The PDK used here is IHP SG13G2 with a modified .lib file: the timing, capacitance and power values were changed, while the .lef, .gds and wire RC files are unchanged. All results below are for the modified .lib, and differ from what the original PDK gives.

**config.mk**
```make
export PLATFORM = ihp-sg13g2
export DESIGN_NAME = dmem_arbiter
export DESIGN_NICKNAME = d
export VERILOG_FILES = /design/src/rtl/dmem_arb_pkg.sv /design/src/rtl/dmem_arbiter_rr_arb2.sv /design/src/rtl/dmem_arbiter.sv
export SDC_FILE = /design/constraint.sdc
export NUM_CORES = 1
export LEC_CHECK = 0
export BUFFER_PORTS_ARGS = -buffer_cell sg13g2_buf_2
export CAP_MARGIN = 10
export CORE_ASPECT_RATIO = 1.75
export CORE_MARGIN = 24
export CORE_UTILIZATION = 25
export CTS_CLUSTER_DIAMETER = 60
export CTS_CLUSTER_SIZE = 5
export DETAILED_ROUTE_END_ITERATION = 10
export LIB_FILES = /design/modified/sg13g2_stdcell_typ_1p20V_25C.lib
export PLACE_DENSITY = 0.42
export SKIP_LAST_GASP = 1
export SYNTH_ARGS = -nofsm -noshare
export SYNTH_HDL_FRONTEND = slang
export SYNTH_HIERARCHICAL = 1
export SYNTH_SLANG_ARGS = --single-unit
```
**constraint.sdc**
```tcl
create_clock -name clk -period 4.47 [get_ports clk]
set_input_delay 0.2235 -clock clk [delete_from_list [all_inputs] [get_ports clk]]
set_output_delay 0.2235 -clock clk [all_outputs]
set_load 0.05 [all_outputs]
```
**src/rtl/dmem_arb_pkg.sv**
```systemverilog
// Shared types and constants for the data-memory arbiter slice.
// Optional statistics counters are enabled with DMEM_ARB_STATS_EN.
package dmem_arb_pkg;

   typedef enum logic [1:0] {
      IDLE   = 2'd0,
      ACCESS = 2'd1,
      WAIT   = 2'd2,
      RESP   = 2'd3
   } arb_state_e;

   localparam logic PORT_CORE = 1'b0;
   localparam logic PORT_LOAD = 1'b1;

   localparam int unsigned DMEM_DEPTH = 4096;

   // The word address is signed, so any bit at or above aw (sign included) is out of range.
   function automatic logic addr_in_range(input logic [31:0] addr, input int unsigned aw);
      return (addr >> aw) == 32'd0;
   endfunction

   function automatic logic [15:0] sat_inc16(input logic [15:0] v);
      return (v == 16'hFFFF) ? v : v + 16'd1;
   endfunction

endpackage

```
**src/rtl/dmem_arbiter_rr_arb2.sv**
```systemverilog
// Two-way round-robin grant: combinational grant, registered last-grant update on accept.
module rr_arb2
   import dmem_arb_pkg::*;
(
   input  logic clk,
   input  logic rst,
   input  logic valid0,
   input  logic valid1,
   input  logic accept,
   output logic gnt0,
   output logic gnt1,
   output logic gnt_id
);

   logic last_grant_q;
   logic last_grant_d;

   always_comb begin
      gnt0 = 1'b0;
      gnt1 = 1'b0;
      if (valid0 && valid1) begin
         gnt0 = (last_grant_q == PORT_LOAD);
         gnt1 = (last_grant_q == PORT_CORE);
      end else begin
         gnt0 = valid0;
         gnt1 = valid1;
      end
      gnt_id = gnt1 ? PORT_LOAD : PORT_CORE;

      last_grant_d = last_grant_q;
      if (accept && (gnt0 || gnt1)) begin
         last_grant_d = gnt_id;
      end
   end

   always_ff @(posedge clk or posedge rst) begin
      if (rst) begin
         last_grant_q <= PORT_LOAD;
      end else begin
         last_grant_q <= last_grant_d;
      end
   end

endmodule

```
**src/rtl/dmem_arbiter.sv**
```systemverilog
// Two-port round-robin arbiter and sequencer for the single-port data memory.
// Define DMEM_ARB_STATS_EN to add saturating grant / out-of-range counters.
module dmem_arbiter
   import dmem_arb_pkg::*;
#(
   parameter int unsigned ADDR_W  = $clog2(DMEM_DEPTH),
   parameter int unsigned DATA_W  = 32,
   parameter int unsigned MEM_LAT = 1
) (
   input  logic              clk,
   input  logic              rst,
   input  logic              req0_valid,
   output logic              req0_ready,
   input  logic              req0_we,
   input  logic [31:0]       req0_addr,
   input  logic [DATA_W-1:0] req0_wdata,
   output logic              rsp0_valid,
   output logic [DATA_W-1:0] rsp0_rdata,
   input  logic              req1_valid,
   output logic              req1_ready,
   input  logic              req1_we,
   input  logic [31:0]       req1_addr,
   input  logic [DATA_W-1:0] req1_wdata,
   output logic              rsp1_valid,
   output logic [DATA_W-1:0] rsp1_rdata,
   output logic              mem_en,
   output logic              mem_we,
   output logic [ADDR_W-1:0] mem_addr,
   output logic [DATA_W-1:0] mem_wdata,
   input  logic [DATA_W-1:0] mem_rdata,
   output logic              oob_err,
   output logic              busy
`ifdef DMEM_ARB_STATS_EN
   ,
   output logic [15:0]       stat_grant0,
   output logic [15:0]       stat_grant1,
   output logic [15:0]       stat_oob
`endif
);

   localparam int unsigned CNT_W = 2;

   arb_state_e        state_q, state_d;
   logic              gnt0, gnt1, gnt_id;
   logic              grant;
   logic              we_q, we_d;
   logic [31:0]       addr_q, addr_d;
   logic [DATA_W-1:0] wdata_q, wdata_d;
   logic              port_q, port_d;
   logic [CNT_W-1:0]  wait_cnt_q, wait_cnt_d;
   logic [DATA_W-1:0] rsp0_rdata_q, rsp0_rdata_d;
   logic [DATA_W-1:0] rsp1_rdata_q, rsp1_rdata_d;
   logic              in_rng;
   logic [DATA_W-1:0] rsp_data;

   rr_arb2 u_rr_arb2 (
      .clk    (clk),
      .rst    (rst),
      .valid0 (req0_valid),
      .valid1 (req1_valid),
      .accept (state_q == IDLE),
      .gnt0   (gnt0),
      .gnt1   (gnt1),
      .gnt_id (gnt_id)
   );

   assign grant    = (state_q == IDLE) && (gnt0 || gnt1);
   assign in_rng   = addr_in_range(addr_q, ADDR_W);
   assign rsp_data = (we_q || !in_rng) ? '0 : mem_rdata;

   // State register
   always_ff @(posedge clk or posedge rst) begin
      if (rst) begin
         state_q <= IDLE;
      end else begin
         state_q <= state_d;
      end
   end

   // Next-state logic
   always_comb begin
      state_d = state_q;
      case (state_q)
         IDLE:    if (gnt0 || gnt1) state_d = ACCESS;
         ACCESS:  state_d = (MEM_LAT > 1) ? WAIT : RESP;
         WAIT:    if (wait_cnt_q == '0) state_d = RESP;
         RESP:    state_d = IDLE;
         default: state_d = IDLE;
      endcase
   end

   // Request latch, latency counter and per-port response hold registers
   always_comb begin
      we_d         = we_q;
      addr_d       = addr_q;
      wdata_d      = wdata_q;
      port_d       = port_q;
      wait_cnt_d   = wait_cnt_q;
      rsp0_rdata_d = rsp0_rdata_q;
      rsp1_rdata_d = rsp1_rdata_q;

      if (grant) begin
         port_d = gnt_id;
         if (gnt_id == PORT_LOAD) begin
            we_d    = req1_we;
            addr_d  = req1_addr;
            wdata_d = req1_wdata;
         end else begin
            we_d    = req0_we;
            addr_d  = req0_addr;
            wdata_d = req0_wdata;
         end
      end

      if (state_q == ACCESS) begin
         wait_cnt_d = (MEM_LAT > 1) ? CNT_W'(MEM_LAT - 2) : '0;
      end else if ((state_q == WAIT) && (wait_cnt_q != '0)) begin
         wait_cnt_d = wait_cnt_q - 1'b1;
      end

      if (state_q == RESP) begin
         if (port_q == PORT_CORE) begin
            rsp0_rdata_d = rsp_data;
         end else begin
            rsp1_rdata_d = rsp_data;
         end
      end
   end

   always_ff @(posedge clk or posedge rst) begin
      if (rst) begin
         we_q         <= 1'b0;
         addr_q       <= '0;
         wdata_q      <= '0;
         port_q       <= PORT_CORE;
         wait_cnt_q   <= '0;
         rsp0_rdata_q <= '0;
         rsp1_rdata_q <= '0;
      end else begin
         we_q         <= we_d;
         addr_q       <= addr_d;
         wdata_q      <= wdata_d;
         port_q       <= port_d;
         wait_cnt_q   <= wait_cnt_d;
         rsp0_rdata_q <= rsp0_rdata_d;
         rsp1_rdata_q <= rsp1_rdata_d;
      end
   end

   // Outputs; read data arrives during RESP, so the response bypasses the hold register
   always_comb begin
      req0_ready = grant && gnt0 && !rst;
      req1_ready = grant && gnt1 && !rst;
      mem_en     = 1'b0;
      mem_we     = 1'b0;
      mem_addr   = '0;
      mem_wdata  = '0;
      oob_err    = 1'b0;
      rsp0_valid = 1'b0;
      rsp1_valid = 1'b0;
      busy       = (state_q != IDLE);

      if (state_q == ACCESS) begin
         if (in_rng) begin
            mem_en    = 1'b1;
            mem_we    = we_q;
            mem_addr  = addr_q[ADDR_W-1:0];
            mem_wdata = wdata_q;
         end else begin
            oob_err = 1'b1;
         end
      end

      if (state_q == RESP) begin
         rsp0_valid = (port_q == PORT_CORE);
         rsp1_valid = (port_q == PORT_LOAD);
      end

      rsp0_rdata = rsp0_valid ? rsp_data : rsp0_rdata_q;
      rsp1_rdata = rsp1_valid ? rsp_data : rsp1_rdata_q;
   end

`ifdef DMEM_ARB_STATS_EN
   logic [15:0] stat_grant0_q, stat_grant0_d;
   logic [15:0] stat_grant1_q, stat_grant1_d;
   logic [15:0] stat_oob_q, stat_oob_d;

   always_comb begin
      stat_grant0_d = stat_grant0_q;
      stat_grant1_d = stat_grant1_q;
      stat_oob_d    = stat_oob_q;
      if (grant && gnt0) stat_grant0_d = sat_inc16(stat_grant0_q);
      if (grant && gnt1) stat_grant1_d = sat_inc16(stat_grant1_q);
      if (oob_err)       stat_oob_d    = sat_inc16(stat_oob_q);
   end

   always_ff @(posedge clk or posedge rst) begin
      if (rst) begin
         stat_grant0_q <= '0;
         stat_grant1_q <= '0;
         stat_oob_q    <= '0;
      end else begin
         stat_grant0_q <= stat_grant0_d;
         stat_grant1_q <= stat_grant1_d;
         stat_oob_q    <= stat_oob_d;
      end
   end

   assign stat_grant0 = stat_grant0_q;
   assign stat_grant1 = stat_grant1_q;
   assign stat_oob    = stat_oob_q;
`endif

endmodule

```
**ihp-sg13g2_excerpts/config.mk**
```make
# Excerpt of ihp-sg13g2/config.mk
# A value set with ?= is a default, which the design's own settings replace.
export DONT_USE_CELLS += \
sg13g2_lgcp_1 \
sg13g2_sighold \
sg13g2_slgcp_1 \
sg13g2_dfrbp_2
export IO_PLACER_V ?= Metal2
export IO_PLACER_H ?= Metal3
export CORE_MARGIN ?= 17.5
export PLACE_DENSITY ?= 0.65
export MIN_ROUTING_LAYER    ?= Metal2
export MAX_ROUTING_LAYER    ?= Metal5
```
**ihp-sg13g2_excerpts/tech.lef**
```lef
# Excerpt of ihp-sg13g2/lef/sg13g2_tech.lef
LAYER Metal2
  TYPE ROUTING ;
  DIRECTION VERTICAL ;
  PITCH 0.48 ;
  WIDTH 0.20 ;
END Metal2
LAYER Metal3
  TYPE ROUTING ;
  DIRECTION HORIZONTAL ;
  PITCH 0.42 ;
  WIDTH 0.20 ;
END Metal3
LAYER Metal4
  TYPE ROUTING ;
  DIRECTION VERTICAL ;
  PITCH 0.48 ;
  WIDTH 0.20 ;
END Metal4
LAYER Metal5
  TYPE ROUTING ;
  DIRECTION HORIZONTAL ;
  PITCH 0.42 ;
  WIDTH 0.20 ;
END Metal5
# Excerpt of ihp-sg13g2/lef/sg13g2_stdcell.lef
SITE CoreSite
  CLASS CORE ;
  SIZE 0.48 BY 3.78 ;
END CoreSite
```
**ihp-sg13g2_excerpts/setRC.tcl**
```tcl
# Excerpt of ihp-sg13g2/setRC.tcl
# Resistance in kohm and capacitance in pF, per um of wire. Final timing uses extracted values instead.
set_layer_rc -layer Metal2 -resistance 2.53519E-03 -capacitance 1.69121E-04
set_layer_rc -layer Metal3 -resistance 1.54329E-03 -capacitance 1.82832E-04
set_layer_rc -layer Metal4 -resistance 6.31424E-04 -capacitance 1.66454E-04
set_layer_rc -layer Metal5 -resistance 6.84051E-04 -capacitance 8.57431E-05
set_wire_rc -signal -resistance 2.07259E-03 -capacitance 1.73072E-04
set_wire_rc -clock -resistance 2.48603E-03 -capacitance 1.44812E-04
```
**ihp-sg13g2_excerpts/modified/cells.lib**
```liberty
/* Modified .lib (not the original IHP SG13G2 values) */
/* An excerpt, not the whole library; the values are the modified ones that the flow read. It holds,
   for a selection of cell families, the type with the most total area after synthesis (run 1). Some
   cells of the worst setup path after layout (run 1) are included. Delay tables are given for some
   arcs of that path, cut to the rows and columns near its slews and loads. The other tables are
   samples, cut to their first index points. Everything else is left out. */
/* /design/modified/sg13g2_stdcell_typ_1p20V_25C.lib (modified) */
library (sg13g2_stdcell_typ_1p20V_25C) {
  delay_model : table_lookup;
  capacitive_load_unit (1,pf);
  leakage_power_unit : "1pW";
  time_unit : "1ns";
  voltage_unit : "1V";
  nom_voltage : 1.2;
  power_lut_template (POWER_7x7ds1) {
    variable_1 : input_transition_time;
    variable_2 : total_output_net_capacitance;
  }
  lu_table_template (TIMING_DELAY_7x7ds1) {
    variable_1 : input_net_transition;
    variable_2 : total_output_net_capacitance;
  }
  power_lut_template (passive_POWER_7x1ds1) {
    variable_1 : input_transition_time;
  }
  cell (sg13g2_a21oi_1) {
    area : 9.072;
    cell_leakage_power : 91.5816;
    pin (Y) {
      direction : "output";
      function : "!((A1*A2)+B1)";
      timing () {
        related_pin : "A1";
        timing_sense : negative_unate;
        timing_type : combinational;
        cell_rise (TIMING_DELAY_7x7ds1) {
          index_1 ("0.0186, 0.0966");
          index_2 ("0.001, 0.0234, 0.039");
          values ( \
            "0.0788091, 0.300221, 0.451476", \
            "0.122048, 0.354752, 0.50672" \
          );
        }
      }
    }
    pin (A1) {
      direction : "input";
      capacitance : 0.00253169;
    }
    pin (A2) {
      direction : "input";
      capacitance : 0.00256157;
    }
    pin (B1) {
      direction : "input";
      capacitance : 0.00241776;
    }
  }
  cell (sg13g2_and4_1) {
    area : 14.5152;
    cell_leakage_power : 226.344;
    pin (X) {
      direction : "output";
      function : "(A*B*C*D)";
      timing () {
        related_pin : "C";
        timing_sense : positive_unate;
        timing_type : combinational;
        cell_rise (TIMING_DELAY_7x7ds1) {
          index_1 ("0.0966, 0.174");
          index_2 ("0.001, 0.0234");
          values ( \
            "0.196782, 0.296987", \
            "0.222673, 0.324256" \
          );
        }
      }
      internal_power () {
        related_pin : "D";
        rise_power (POWER_7x7ds1) {
          index_1 ("0.0186, 0.0966");
          index_2 ("0.001, 0.0234, 0.039");
          values ( \
            "0.0104395, 0.0106852, 0.0107241", \
            "0.0102366, 0.0105455, 0.0105753" \
          );
        }
      }
    }
    pin (A) {
      direction : "input";
      capacitance : 0.00182472;
    }
    pin (B) {
      direction : "input";
      capacitance : 0.00192176;
    }
    pin (C) {
      direction : "input";
      capacitance : 0.00191822;
    }
    pin (D) {
      direction : "input";
      capacitance : 0.00192435;
    }
  }
  cell (sg13g2_buf_1) {
    area : 7.2576;
    pin (X) {
      direction : "output";
      function : "A";
      timing () {
        related_pin : "A";
        timing_sense : positive_unate;
        timing_type : combinational;
        cell_rise (TIMING_DELAY_7x7ds1) {
          index_1 ("0.0966, 0.174, 0.3294");
          index_2 ("0.0234, 0.039, 0.0648");
          values ( \
            "0.225334, 0.291241, 0.399682", \
            "0.257876, 0.323658, 0.432281", \
            "0.306083, 0.371741, 0.479873" \
          );
        }
      }
    }
    pin (A) {
      direction : "input";
      capacitance : 0.00169754;
    }
  }
  cell (sg13g2_buf_16) {
    area : 45.36;
    cell_leakage_power : 1801.01;
    pin (X) {
      direction : "output";
      function : "A";
    }
    pin (A) {
      direction : "input";
      capacitance : 0.0127874;
    }
  }
  cell (sg13g2_dfrbpq_1) {
    area : 48.9888;
    cell_leakage_power : 832.141;
    pin (Q) {
      direction : "output";
      function : "IQ";
      timing () {
        related_pin : "CLK";
        timing_sense : non_unate;
        timing_type : rising_edge;
        cell_fall (TIMING_DELAY_7x7ds1) {
          index_1 ("0.0186, 0.0966");
          index_2 ("0.001, 0.0234, 0.039");
          values ( \
            "0.256113, 0.347136, 0.404593", \
            "0.318544, 0.409776, 0.467461" \
          );
        }
      }
    }
    pin (CLK) {
      direction : "input";
      capacitance : 0.00274198;
      internal_power () {
        rise_power (passive_POWER_7x1ds1) {
          index_1 ("0.0186, 0.0966, 0.174");
          values ( \
            "0.0117096, 0.0113001, 0.0113281" \
          );
        }
      }
    }
    pin (D) {
      direction : "input";
      capacitance : 0.00140542;
    }
    pin (RESET_B) {
      direction : "input";
      capacitance : 0.00503579;
    }
    ff (IQ,IQN) {
      clear : "RESET_B'";
      clocked_on : "CLK";
      next_state : "D";
    }
  }
  cell (sg13g2_inv_1) {
    area : 5.4432;
    cell_leakage_power : 54.1828;
    pin (Y) {
      direction : "output";
      function : "!(A)";
      timing () {
        related_pin : "A";
        timing_sense : negative_unate;
        timing_type : combinational;
        cell_rise (TIMING_DELAY_7x7ds1) {
          index_1 ("0.0186, 0.0966");
          index_2 ("0.001, 0.0234");
          values ( \
            "0.0271454, 0.112064", \
            "0.0525801, 0.16814" \
          );
        }
      }
    }
    pin (A) {
      direction : "input";
      capacitance : 0.0026954;
    }
  }
  cell (sg13g2_mux2_1) {
    area : 18.144;
    cell_leakage_power : 379.362;
    pin (X) {
      direction : "output";
      function : "(!S*A0)+(S*A1)";
      timing () {
        related_pin : "A0";
        timing_sense : positive_unate;
        timing_type : combinational;
        cell_rise (TIMING_DELAY_7x7ds1) {
          index_1 ("0.0186, 0.0966, 0.174");
          index_2 ("0.001, 0.0234");
          values ( \
            "0.126753, 0.240055", \
            "0.18373, 0.297566", \
            "0.222503, 0.337772" \
          );
        }
      }
      internal_power () {
        related_pin : "S";
        rise_power (POWER_7x7ds1) {
          index_1 ("0.0186, 0.0966, 0.174");
          index_2 ("0.001, 0.0234, 0.039");
          values ( \
            "0.0107106, 0.0111597, 0.0111921", \
            "0.0106028, 0.0110291, 0.0110981", \
            "0.010566, 0.0109088, 0.0109815" \
          );
        }
      }
    }
    pin (A0) {
      direction : "input";
      capacitance : 0.00247469;
    }
    pin (A1) {
      direction : "input";
      capacitance : 0.0025673;
    }
    pin (S) {
      direction : "input";
      capacitance : 0.00449478;
    }
  }
  cell (sg13g2_nand2_1) {
    area : 7.2576;
    cell_leakage_power : 73.9335;
    pin (Y) {
      direction : "output";
      function : "!(A*B)";
      timing () {
        related_pin : "A";
        timing_sense : negative_unate;
        timing_type : combinational;
        cell_rise (TIMING_DELAY_7x7ds1) {
          index_1 ("0.0186, 0.0966");
          index_2 ("0.001, 0.0234, 0.039");
          values ( \
            "0.0297606, 0.113787, 0.170426", \
            "0.0572543, 0.169662, 0.228321" \
          );
        }
      }
    }
    pin (A) {
      direction : "input";
      capacitance : 0.00219331;
    }
    pin (B) {
      direction : "input";
      capacitance : 0.00226337;
    }
  }
  cell (sg13g2_nor2b_1) {
    area : 9.072;
    cell_leakage_power : 110.719;
    pin (Y) {
      direction : "output";
      function : "!(A+!B_N)";
    }
    pin (A) {
      direction : "input";
      capacitance : 0.00236802;
    }
    pin (B_N) {
      direction : "input";
      capacitance : 0.0018354;
    }
  }
  cell (sg13g2_nor4_2) {
    area : 21.7728;
    pin (Y) {
      direction : "output";
      function : "!(A+B+C+D)";
      timing () {
        related_pin : "A";
        timing_sense : negative_unate;
        timing_type : combinational;
        cell_rise (TIMING_DELAY_7x7ds1) {
          index_1 ("0.0186, 0.0966");
          index_2 ("0.001, 0.0468");
          values ( \
            "0.15791, 0.548282", \
            "0.194057, 0.58521" \
          );
        }
      }
    }
    pin (A) {
      direction : "input";
      capacitance : 0.00466469;
    }
    pin (B) {
      direction : "input";
      capacitance : 0.0046309;
    }
    pin (C) {
      direction : "input";
      capacitance : 0.00459437;
    }
    pin (D) {
      direction : "input";
      capacitance : 0.00448252;
    }
  }
  cell (sg13g2_o21ai_1) {
    area : 9.072;
    cell_leakage_power : 124.107;
    pin (Y) {
      direction : "output";
      function : "!((A1+A2)*B1)";
      timing () {
        related_pin : "A1";
        timing_sense : negative_unate;
        timing_type : combinational;
        cell_rise (TIMING_DELAY_7x7ds1) {
          index_1 ("0.0186, 0.0966, 0.174");
          index_2 ("0.001, 0.0234, 0.039");
          values ( \
            "0.0741941, 0.248226, 0.367392", \
            "0.105837, 0.284196, 0.403676", \
            "0.126411, 0.314979, 0.434897" \
          );
        }
      }
    }
    pin (A1) {
      direction : "input";
      capacitance : 0.00293325;
    }
    pin (A2) {
      direction : "input";
      capacitance : 0.00290632;
    }
    pin (B1) {
      direction : "input";
      capacitance : 0.00279238;
    }
  }
  cell (sg13g2_or2_1) {
    area : 9.072;
    cell_leakage_power : 142.47;
    pin (X) {
      direction : "output";
      function : "(A+B)";
      timing () {
        related_pin : "A";
        timing_sense : positive_unate;
        timing_type : combinational;
        cell_rise (TIMING_DELAY_7x7ds1) {
          index_1 ("0.0186, 0.0966, 0.174");
          index_2 ("0.001, 0.0234");
          values ( \
            "0.064258, 0.139469", \
            "0.106625, 0.182432", \
            "0.133947, 0.210745" \
          );
        }
      }
    }
    pin (A) {
      direction : "input";
      capacitance : 0.00162938;
    }
    pin (B) {
      direction : "input";
      capacitance : 0.0015161;
    }
  }
  cell (sg13g2_xor2_1) {
    area : 14.5152;
    cell_leakage_power : 279.074;
    pin (X) {
      direction : "output";
      function : "(A^B)";
      timing () {
        related_pin : "A";
        timing_sense : non_unate;
        timing_type : combinational;
        cell_rise (TIMING_DELAY_7x7ds1) {
          index_1 ("0.0186, 0.0966, 0.174");
          index_2 ("0.001, 0.0234");
          values ( \
            "0.0640116, 0.207827", \
            "0.0952002, 0.243906", \
            "0.114287, 0.274277" \
          );
        }
      }
    }
    pin (A) {
      direction : "input";
      capacitance : 0.00476857;
    }
    pin (B) {
      direction : "input";
      capacitance : 0.00426256;
    }
  }
}
```
# results with the modified .lib
# ---- The excerpt's cells in the synthesized netlist (run 1)
# lib_cell count total_area_um2
set synth_cells_by_type {}
lappend synth_cells_by_type {dfrbpq_1 135 6613.5}
lappend synth_cells_by_type {mux2_1 131 2376.9}
lappend synth_cells_by_type {and4_1 46 667.7}
lappend synth_cells_by_type {o21ai_1 65 589.7}
lappend synth_cells_by_type {nand2_1 65 471.7}
lappend synth_cells_by_type {buf_16 9 408.2}
lappend synth_cells_by_type {nor2b_1 34 308.4}
lappend synth_cells_by_type {buf_1 22 159.7}
lappend synth_cells_by_type {nor4_2 4 87.1}
lappend synth_cells_by_type {a21oi_1 4 36.3}
lappend synth_cells_by_type {inv_1 6 32.7}
lappend synth_cells_by_type {xor2_1 1 14.5}
lappend synth_cells_by_type {or2_1 1 9.1}
lappend synth_cells_by_type {{other types (14)} 121 1386.2}
lappend synth_cells_by_type {total 644 13161.6}

# ---- Worst setup path after layout (run 1), arc by arc
# Loads are pin plus wire capacitance. Wire resistance can move a delay away from a plain table lookup.
dict set report layout_path_start {
  path_kind {register -> output}
  launch_clock_arrival_ns 0.4303
}
# lib_cell pins edges wire_delay_in_ns in_slew_ns load_pF cell_delay_ns out_arrival_ns
set layout_path_arcs {}
lappend layout_path_arcs {dfrbpq_1 {CLK -> Q} {rise -> fall} 0.0000 0.0309 0.0082 0.2950 0.7253}
lappend layout_path_arcs {nor4_2 {A -> Y} {fall -> rise} 0.0000 0.0563 0.0376 0.4874 1.2127}
lappend layout_path_arcs {and4_1 {D -> X} {rise -> rise} 0.0001 0.5123 0.0239 0.4063 1.6191}
lappend layout_path_arcs {buf_1 {A -> X} {rise -> rise} 0.0006 0.1446 0.0370 0.3022 1.9219}
lappend layout_path_arcs {buf_1 {A -> X} {rise -> rise} 0.0015 0.2364 0.0280 0.2966 2.2200}
lappend layout_path_arcs {buf_1 {A -> X} {rise -> rise} 0.0003 0.1830 0.0245 0.2651 2.4855}
lappend layout_path_arcs {and4_1 {C -> X} {rise -> rise} 0.0002 0.1614 0.0066 0.2439 2.7296}
lappend layout_path_arcs {buf_2 {A -> X} {rise -> rise} 0.0001 0.0639 0.0542 0.2392 2.9689}
dict set report layout_path_end {
  arrival_time_ns 2.9698
  required_time_ns 4.2465
  path_slack_ns 1.2767
}

# results with the modified .lib
==> run_results.csv, run 1 <==
group,metric,value,unit
status,status,"finished with violations",
status,violations,"max-fanout violations",
clock_tree,cts_sinks,135,
pwr,power.leakage,3650,nW
grt,grt_pass1_vias,6698,
routing,drt_pass1_iterations,4,
timing,worst_pin_slew,521,ps
critical_path,cp.required,4250,ps
timing,min_period_over_period,0.714,
grt,grt_max_degree,17,
timing,fmax,313,MHz
routing,ant_nets,0,
pwr,swShare,0.218,
synthesis,syn_area,0.0132,mm^2
cells_and_area,n_antenna_cell,0,
synthesis,synth-seq-cells,135,
die,tapCellCount,0,
pwr,p_clk_frac,0.334,
critical_path,cp.arrival,2970,ps
clock_tree,hold_buffers,0,
clock_tree,h-tree-depth,5,
routing,wl_per_cell,38.4,um
cells_and_area,design_area,0.0177,mm^2
cells_and_area,num-fill-cells,3349,
critical_path,start_kind,"flip-flop",
critical_path,endpoint_kind,"output pin",
grt,use_metal3,0.124,
pwr,p_comb_frac,0.203,
synthesis,ys_seq_area_frac,0.502,
synthesis,ys_types,27,
timing,min_period,3190,ps
routing,drc,0,
grt,grt.overflow.total,0,
timing,whs,136,ps
timing,finClkSkew,6.51,ps
timing,rsz0062_at_grt,"no",
timing,drv_fanout,1,
clock_tree,cts_tree,"built",
timing,maxSlewHeadroom,0.792,
synthesis,synth_top_flop_cell,"dfrbpq_1",
critical_path,worstPathCellList,"nor4_2 > and4_1 > buf_1 > buf_1 > buf_1 > and4_1 > buf_2",
clock_tree,clock-root-buffer,"buf_16",
critical_path,path_max_fanout,8,
die,dieWidth,221,um
grt,antenna_found_initial,0,
synthesis,syn_area_per_cell,20.4,um^2
die,rows,79,
critical_path,cpPeakStageDelay,490,ps
cells_and_area,postLayoutCoreUtil,0.343,
critical_path,setup.worst_path.class,"reg2out",
synthesis,synth_nets,810,
placed_design,dp_hpwl,32.5,mm
die,ios,282,
timing,finalHoldViolCount,0,
cells_and_area,nNetsFinal,1180,
timing,setup_violations,0,
pwr,p_per_area,288,mW/mm^2
pwr,p_switching,0.00111,W
grt,use_metal2,0.141,
cells_and_area,syn2layout_area_growth,34.8,%
grt,grtUsageTotal,0.0661,
pwr,intPower,0.00399,W
run,maxCapViolations,0,
synthesis,yosysWarningCount,4,
die,core,0.0517,mm^2
clock_tree,tritoncts.num_buffers,49,
timing,finalSetupTns,0,ps
clock_tree,post_cts_resize_count,0,
grt,busiest_layer,"Metal2",
synthesis,syn_inst,644,
clock_tree,clockBufferDepth,3,
placed_design,place_congestion,0.606,
placed_design,post_dp_cell_area,0.0154,mm^2
grt,grt_use_metal4,0,
pwr,vdd_ir_drop_max,2.46,mV
cells_and_area,drive_gt1_frac,0.338,
routing,avgViaCountPerCell,5.95,
clock_tree,path_clk_slew,30,ps
timing,drv_slew,0,
routing,wl,39.1,mm
routing,first_iter_violations,206,
pwr,power_frac_seq,0.463,
grt,grt_pass1_wl,54.8,mm
routing,dr_total_vias,6066,
die,initial_utilization,0.254,
hold_path,hp-class,"in2async",
critical_path,crit_top_cell,"buf_1",
placed_design,port_buffers,281,
clock_tree,cts_setup_buffers,0,
die,die_h,352,um
critical_path,slowest_stage,"nor4_2",
die,die_area,0.0778,mm^2
clock_tree,insertion_delay,430,ps
==> synthesized netlist by cell type, types with 3 or more instances <==
master	count	area, um^2
buf_16	9	408
nor2b_1	34	308
nor2_1	3	21.8
nand2b_1	3	27.2
nand3_1	35	318
buf_8	7	165
mux2_1	131	2380
buf_2	20	181
and4_1	46	668
nand2_1	65	472
dfrbpq_1	135	6610
o21ai_1	65	590
nand3b_1	33	419
inv_1	6	32.7
a21oi_1	4	36.3
and2_1	3	27.2
buf_4	11	160
nor4_2	4	87.1
buf_1	22	160
==> placed cells by master (no fill, tap or decap), drive strengths merged <==
master / n
a21oi: 4
a22oi: 1
and2: 3
and3: 1
and4: 46
buf: 444
dfrbpq: 135
inv: 7
mux2: 131
nand2: 65
nand2b: 3
nand3: 35
nand3b: 33
nand4: 1
nor2: 4
nor2b: 34
nor4: 5
o21ai: 65
or2: 1
xor2: 1
==> layout make-up <==
class	instances	area [um^2]	share of cell area
clock buffer	56	2320	0.131
timing repair buffer	388	3330	0.188
sequential	135	6610	0.373
multi-input combinational	433	5430	0.306
inverter	7	43.5	0.00245
==> logic make-up (layout without fill, tap and decap cells) <==
logic type | Yosys count | after routing | synth area share
AND/OR/NAND/NOR | 231 | 231 | 0.183
flip-flops | 135 | 135 | 0.502
multiplexers | 131 | 131 | 0.181
buffers and inverters | 76 | 451 | 0.0849
AO/OA/AOI/OAI | 70 | 70 | 0.0484
XOR/XNOR | 1 | 1 | 0.00110
==> power groups by stage <==
stage          Sequential, W  Combinational [W]  Clock, W
6_report             0.00236            0.00104   0.00171
5_1_grt              0.00240            0.00113   0.00179
4_1_cts              0.00237            0.00104   0.00173
3_5_place_dp         0.00238            0.00104         0
3_3_place_gp         0.00239            0.00104         0
2_1_floorplan        0.00234           0.000850         0
==> critical path: cells and delay by family, from the launching register on <==
family	cells	cell delay, ps
buffers and inverters	4	1110
DFF	1	300
and+or+nand+nor	3	1140
==> layer usage <==
metal	routed length (um)	up-vias
Metal2	17800	2876
Metal5	0	-
Metal1	-	3148
Metal3	21100	42
Metal4	211	0
==> metrics by stage <==
step                setup slack [ps]  power [W]  cells
floorplan                        593    0.00319    644
global placement                1680    0.00343    963
detailed placement              1650    0.00343    963
CTS                             1200    0.00515   1019
global route                     927    0.00532   1019
finish                          1280    0.00511   1019
==> path summary, 6_finish.rpt <==
kind / depth (start not counted) / startpoint / slack [ps] / to
max reg2reg: 8 / u_rr_arb2/last_grant_q / 1650 / wdata_q[23]
min in group clk: 3 / req0_valid / 140 / u_rr_arb2/last_grant_q
max in group asynchronous: 5 / rst / 2830 / addr_q[13]
max: 7 / addr_q[19] / 1280 / mem_wdata[9]
min reg2reg: 2 / rsp1_rdata_q[20] / 440 / rsp1_rdata_q[20]
min: 2 / rst / 140 / u_rr_arb2/last_grant_q
==> sequential cells by signal (all words and copies together) (netlist names) <==
signal,count
addr_q,32
port_q,1
rsp0_rdata_q,32
rsp1_rdata_q,32
state_q,2
u_rr_arb2/last_grant_q,1
wait_cnt_q,2
wdata_q,32
we_q,1
Power figures use the tool's default switching activity.
==> inputs of run 2 (changes only) <==
==> constraint.sdc (replaced) <==
create_clock -name clk -period 3.3 [get_ports clk]
set_input_delay 0.165 -clock clk [delete_from_list [all_inputs] [get_ports clk]]
set_output_delay 0.165 -clock clk [all_outputs]
set_load 0.05 [all_outputs]
# results with the modified .lib
==> run 2 against run 1 <==
Against the previous run:
- the flow still finishes with violations (max-fanout violations)
- critical path depth is 1 higher
- sequential share of layout area is 0.18 points lower
- routed wire length is 1.8% lower
- via count is 0.53% higher
- setup slack worse by 920 ps
- largest power group unchanged
==> run_results.csv, run 2 (synthesized netlist as in run 1, its figures left out) <==
group,metric,value,unit
critical_path,start_kind,"flip-flop",
grt,antenna_found_initial,0,
die,die_h,352,um
clock_tree,clockBufferDepth,3,
die,core,0.0517,mm^2
clock_tree,hold_buffers,0,
cells_and_area,final_cell_mix,"buf_2 (288), dfrbpq_1 (135), mux2_1 (131), buf_1 (110)",
clock_tree,insertion_delay,440,ps
critical_path,cpPeakStageDelay,350,ps
routing,dr_total_vias,6098,
die,initial_utilization,0.254,
grt,grt.overflow.total,0,
timing,whs,65.0,ps
placed_design,dp_hpwl,31.9,mm
clock_tree,tritoncts.num_buffers,49,
timing,fmax,340,MHz
timing,drv_slew,0,
cells_and_area,drive_gt1_frac,0.341,
timing,drv_fanout,1,
cells_and_area,postLayoutCoreUtil,0.344,
status,violations,"max-fanout violations",
placed_design,place_congestion,0.606,
timing,postLayoutSetupSlackWorst,355,ps
die,tapCellCount,0,
grt,grt_max_degree,17,
timing,finClkSkew,13.9,ps
routing,wl,38.4,mm
clock_tree,cts_sinks,135,
routing,wl_per_cell,37.3,um
pwr,p_per_area,388,mW/mm^2
pwr,power.leakage,3640,nW
timing,min_period,2940,ps
timing,worst_pin_slew,483,ps
cells_and_area,syn2layout_area_growth,35.4,%
critical_path,cp.arrival,2780,ps
clock_tree,clock-root-buffer,"buf_16",
critical_path,crit_top_cell,"buf_1",
critical_path,setup.worst_path.class,"reg2out",
cells_and_area,final_common_cell,"buf_2",
die,ios,282,
grt,grt_pass1_vias,6922,
die,die_area,0.0778,mm^2
grt,grtUsageTotal,0.0659,
cells_and_area,n_antenna_cell,0,
timing,setup_violations,0,
run,maxCapViolations,0,
placed_design,dp_cells,972,
status,status,"finished with violations",
timing,min_period_over_period,0.892,
critical_path,slowest_stage,"nor4_2",
placed_design,port_buffers,281,
placed_design,dp_worst_setup_slack,654,ps
timing,finalHoldViolCount,0,
critical_path,endpoint_kind,"output pin",
hold_path,hp-class,"in2reg",
critical_path,cp.required,3130,ps
timing,finalSetupTns,0,ps
critical_path,path_max_fanout,8,
die,dieWidth,221,um
timing,maxSlewHeadroom,0.807,
die,rows,79,
routing,first_iter_violations,238,
cells_and_area,stdcell_count,1029,
timing,rsz0062_at_grt,"no",
clock_tree,cts_tree,"built",
clock_tree,path_clk_slew,30,ps
clock_tree,post_cts_resize_count,0,
cells_and_area,nNetsFinal,1190,
grt,grt_pass1_wl,55.1,mm
critical_path,worstPathCellList,"nor4_2 > buf_1 > buf_1 > buf_1 > buf_1 > nand3b_1 > o21ai_1 > buf_2",
routing,drc,0,
pwr,vdd_ir_drop_max,6.47,mV
routing,ant_nets,0,
routing,drt_pass1_iterations,4,
clock_tree,h-tree-depth,5,
routing,avgViaCountPerCell,5.93,
run 2: area by class of cell:
type | count | area [um^2]
fillers | 3344 | 33900
multi-input cells | 433 | 5430
inverters | 7 | 45.4
repair buffers | 398 | 3410
flip-flops and latches | 135 | 6610
clock buffers | 56 | 2320
run 2: worst paths after layout:
check	from	end	slack (ps)	cells after the start
min reg2reg	rsp1_rdata_q[21]	rsp1_rdata_q[21]	440	2
max in group asynchronous	rst	rsp0_rdata_q[8]	1830	5
min in group asynchronous	rst	u_rr_arb2/last_grant_q	130	2
max reg2reg	u_rr_arb2/last_grant_q	addr_q[23]	790	7
max	addr_q[16]	rsp0_rdata[20]	360	8
min	req0_valid	u_rr_arb2/last_grant_q	60	3
run 2: power by group:
part	switching [W]	total (W)	internal, W
Sequential	0.000159	0.00320	0.00304
Clock	0.000643	0.00231	0.00166
Combinational	0.000710	0.00141	0.000701
Total	0.00151	0.00692	0.00541
run 2: timing repair:
action | 4_1_cts | 5_1_grt
setup buffers | 0 | 1
endpoints found under the hold margin | 0 | 0
endpoints found under the setup margin | 0 | 11
run 2: per-stage QoR:
| step | power (W) | area (um^2) |
|---|---|---|
| finish | 0.00692 | 17800 |
| global route | 0.00723 | 17800 |
| CTS | 0.00697 | 17800 |
| detailed placement | 0.00465 | 15500 |
| global placement | 0.00466 | 15500 |
| floorplan | 0.00431 | 13200 |
run 2: routing by layer:
metal / track usage / wire length (um) / vias to the layer above
Metal1: - / - / 3166
Metal2: 0.136 / 16800 / 2887
Metal3: 0.127 / 21300 / 43
Metal4: 0 / 261 / 2
Metal5: 0 / 3 / -
run 2: critical path: cells and delay by family, from the launching register on:
kind / cells / cell delay, ps
buffers and inverters: 5 / 1370
and+or+nand+nor: 2 / 490
DFF: 1 / 310
AOI/OAI and AO/OA: 1 / 170
==> inputs of run 3 (changes only) <==
--- a/config.mk
+++ b/config.mk
@@ -5,6 +5,7 @@
 export SDC_FILE = /design/constraint.sdc
 export NUM_CORES = 1
 export LEC_CHECK = 0
+export ABC_AREA = 1
 export BUFFER_PORTS_ARGS = -buffer_cell sg13g2_buf_2
 export CAP_MARGIN = 10
 export CORE_ASPECT_RATIO = 1.75
@@ -14,7 +15,7 @@
 export CTS_CLUSTER_SIZE = 5
 export DETAILED_ROUTE_END_ITERATION = 10
 export LIB_FILES = /design/modified/sg13g2_stdcell_typ_1p20V_25C.lib
-export PLACE_DENSITY = 0.42
+export PLACE_DENSITY = 0.43
 export SKIP_LAST_GASP = 1
 export SYNTH_ARGS = -nofsm -noshare
 export SYNTH_HDL_FRONTEND = slang
# results with the modified .lib
==> run 3 against run 2 <==
Against the previous run:
- the run still ends with max-fanout violations unresolved
- non-clock buffer count rose by 41
- global-route usage up 0.11 points
- highest routed layer is now Metal4
- critical endpoint is now rsp1_rdata[2]
- via count is 8.1% higher
- largest power group unchanged
- final cell count rose by 18%
- sequential power is 1% lower
- area after synthesis decreased by 5.5%
- design area increased by 1.1%
- synthesized cell count up 21%
==> run_results.csv, run 3 <==
group,metric,value,unit
synthesis,syn_area,0.0124,mm^2
die,tapCellCount,0,
cells_and_area,syn2layout_area_growth,44.8,%
timing,finalHoldViolCount,0,
routing,avgViaCountPerCell,5.44,
synthesis,synth-simple-area-share,0.283,
critical_path,slowest_stage,"buf_1",
grt,grt_max_degree,17,
clock_tree,cts_tree,"built",
hold_path,hold_path_startpoint,"req0_addr[1]",
clock_tree,cts_sinks,135,
synthesis,synth-seq-cells,135,
hold_path,hp-class,"in2reg",
timing,maxSlewHeadroom,0.804,
cells_and_area,multiInputGateArea,0.00478,mm^2
routing,drc,0,
synthesis,ys_seq_area_frac,0.532,
clock_tree,clock-root-buffer,"buf_16",
timing,rsz0062_at_grt,"no",
cells_and_area,regArea,0.00661,mm^2
die,die_area,0.0743,mm^2
critical_path,r2r_start,"u_rr_arb2/last_grant_q",
critical_path,crit_top_cell,"buf_1",
status,violations,"max-fanout violations",
pwr,p_per_area,375,mW/mm^2
critical_path,cp.required,3130,ps
cells_and_area,final_common_cell,"buf_2",
critical_path,setup.worst_path.class,"reg2out",
pwr,vdd_ir_drop_max,5.91,mV
timing,finClkSkew,11.6,ps
critical_path,cpPeakStageDelay,320,ps
critical_path,reg2reg_to,"addr_q[17]",
timing,drv_slew,0,
cells_and_area,n_antenna_cell,0,
clock_tree,path_clk_slew,30,ps
timing,worst_pin_slew,492,ps
cells_and_area,drive_gt1_frac,0.319,
placed_design,port_buffers,281,
die,ios,282,
routing,first_iter_violations,196,
clock_tree,tritoncts.num_buffers,49,
synthesis,yosysTopAreaCellShare,0.532,
grt,grt_pass1_vias,7115,
routing,wl,37.3,mm
routing,wl_per_cell,30.8,um
critical_path,cp.arrival,2570,ps
synthesis,syn_area_per_cell,15.9,um^2
timing,setup_violations,0,
hold_path,hold-path-cell-count,3,
pwr,power.leakage,3310,nW
timing,min_period,2730,ps
placed_design,place_congestion,0.579,
timing,drv_fanout,1,
critical_path,endpoint_kind,"output pin",
cells_and_area,num-fill-cells,3190,
placed_design,dp_hpwl,30.5,mm
routing,dr_total_vias,6591,
clock_tree,clockBufferDepth,3,
synthesis,yosysTopAreaCell,"dfrbpq_1",
placed_design,post_dp_cell_area,0.0150,mm^2
die,core,0.0490,mm^2
timing,min_period_over_period,0.827,
synthesis,ys_types,22,
die,rows,77,
synthesis,synth-xor-area-share,0,
synthesis,yosysWarningCount,4,
die,initial_utilization,0.254,
die,dieWidth,217,um
routing,drt_pass1_iterations,4,
grt,grt_pass1_wl,53.8,mm
die,die_h,343,um
clock_tree,insertion_delay,440,ps
run,maxCapViolations,0,
critical_path,r2r_slack,790,ps
synthesis,synth_nets,946,
grt,grtUsageTotal,0.0670,
synthesis,synth_comb_area_leader,"simple AND/OR/NAND/NOR gates",
pwr,totalPowerFinal,0.00675,W
hold_path,holdPathEnd,"addr_q[1]",
grt,grt.overflow.total,0,
critical_path,worstPathCellList,"nor2_2 > nand2_2 > nor2_2 > nand2_1 > nor2b_2 > buf_1 > buf_1 > buf_1 > nand4_1 > nand2_1 > buf_2",
timing,fmax,366,MHz
clock_tree,h-tree-depth,5,
synthesis,yosys-top-cells-count,"nand2_1 (205), dfrbpq_1 (135), o21ai_1 (133), nand2b_1 (66), nand4_1 (64)",
critical_path,start_kind,"flip-flop",
cells_and_area,design_area,0.0180,mm^2
timing,finalSetupTns,0,ps
grt,antenna_found_initial,0,
synthesis,synth_top_flop_cell,"dfrbpq_1",
status,status,"finished with violations",
cells_and_area,nNetsFinal,1372,
synthesis,post_synth_mux_area_share,0.00146,
critical_path,path_max_fanout,7,
synthesis,syn_inst,780,
synthesis,yosys-top-cells-area,"dfrbpq_1 (53%), nand2_1 (12%), o21ai_1 (9.7%), nand4_1 (5.6%), nand2b_1 (4.8%)",
cells_and_area,final_cell_mix,"buf_2 (283), nand2_1 (205), dfrbpq_1 (135), o21ai_1 (133), buf_1 (114)",
critical_path,worst-r2r-cell-count,9,
routing,ant_nets,0,
synthesis,yosysMostFrequentCell,"nand2_1",
synthesis,synth_compound_area_frac,0.0992,
[run 3: changes by cell type after synthesis, sizes merged, moves of 3 or more]
cell	change
nand2	+143
mux2	-130
o21ai	+68
nand2b	+63
nand4	+63
and4	-46
nand3	-33
nand3b	-33
nor2	+32
inv	+31
nor2b	-8
buf	-5
nor4	-5
and2	-3
[run 3: critical path, delay by kind of cell (launching register included)]
kind          cells  cell delay, ps
flops             1             300
buf+inv           4            1110
simple gates      7             710
[run 3: worst max path at each step]
stage / start / to / slack, ps / cells past startpoint
final: addr_q[18] / rsp1_rdata[2] / 570 / 11
after global routing: addr_q[18] / rsp0_rdata[9] / 190 / 11
after CTS: addr_q[18] / rsp0_rdata[31] / 440 / 11
after detailed placement: u_rr_arb2/last_grant_q / addr_q[17] / 770 / 9
after global placement: u_rr_arb2/last_grant_q / addr_q[22] / 790 / 9
after floorplan: rst / addr_q[0] / 1080 / 1
[run 3: cell families (layout without fill, tap and decap cells)]
kind of cell | Yosys count | in the layout
mux | 1 | 1
simple gates | 406 | 406
flops | 135 | 135
compound gates | 136 | 136
buf+inv | 102 | 533
[run 3: layout make-up]
type                    instances  share of cell area
multi-input cells             543               0.265
repair buffers                439               0.227
inverters                      38              0.0122
flip-flops and latches        135               0.367
clock buffers                  56               0.129
[run 3: report_power, final]
part / internal, W / total (W) / switching (W)
Clock: 0.00166 / 0.00233 / 0.000659
Combinational: 0.000498 / 0.00126 / 0.000765
Sequential: 0.00303 / 0.00316 / 0.000125
Total: 0.00519 / 0.00675 / 0.00155
[run 3: through the flow]
stage | hold WS [ps] | worst slack [ps] | utilization | instances
2_1_floorplan | 313 | 1080 | - | 780
3_3_place_gp | 424 | 790 | 0.306 | 1113
3_5_place_dp | 433 | 774 | 0.306 | 1113
4_1_cts | 1.20 | 436 | 0.363 | 1198
5_1_grt | 1.47 | 188 | 0.367 | 1211
6_report | 36.8 | 570 | 0.367 | 1211
[run 3: metal layers]
metal | track usage | vias up | wire length (um)
Metal5 | 0 | - | 0
Metal3 | 0.122 | 40 | 19200
Metal4 | 0 | 0 | 139
Metal1 | - | 3530 | -
Metal2 | 0.148 | 3021 | 17900
[run 3: repair_timing]
action,CTS,global route
gates resized for setup,0,0
hold buffers,29,13
endpoints found under the hold margin,29,17
setup buffers,0,0
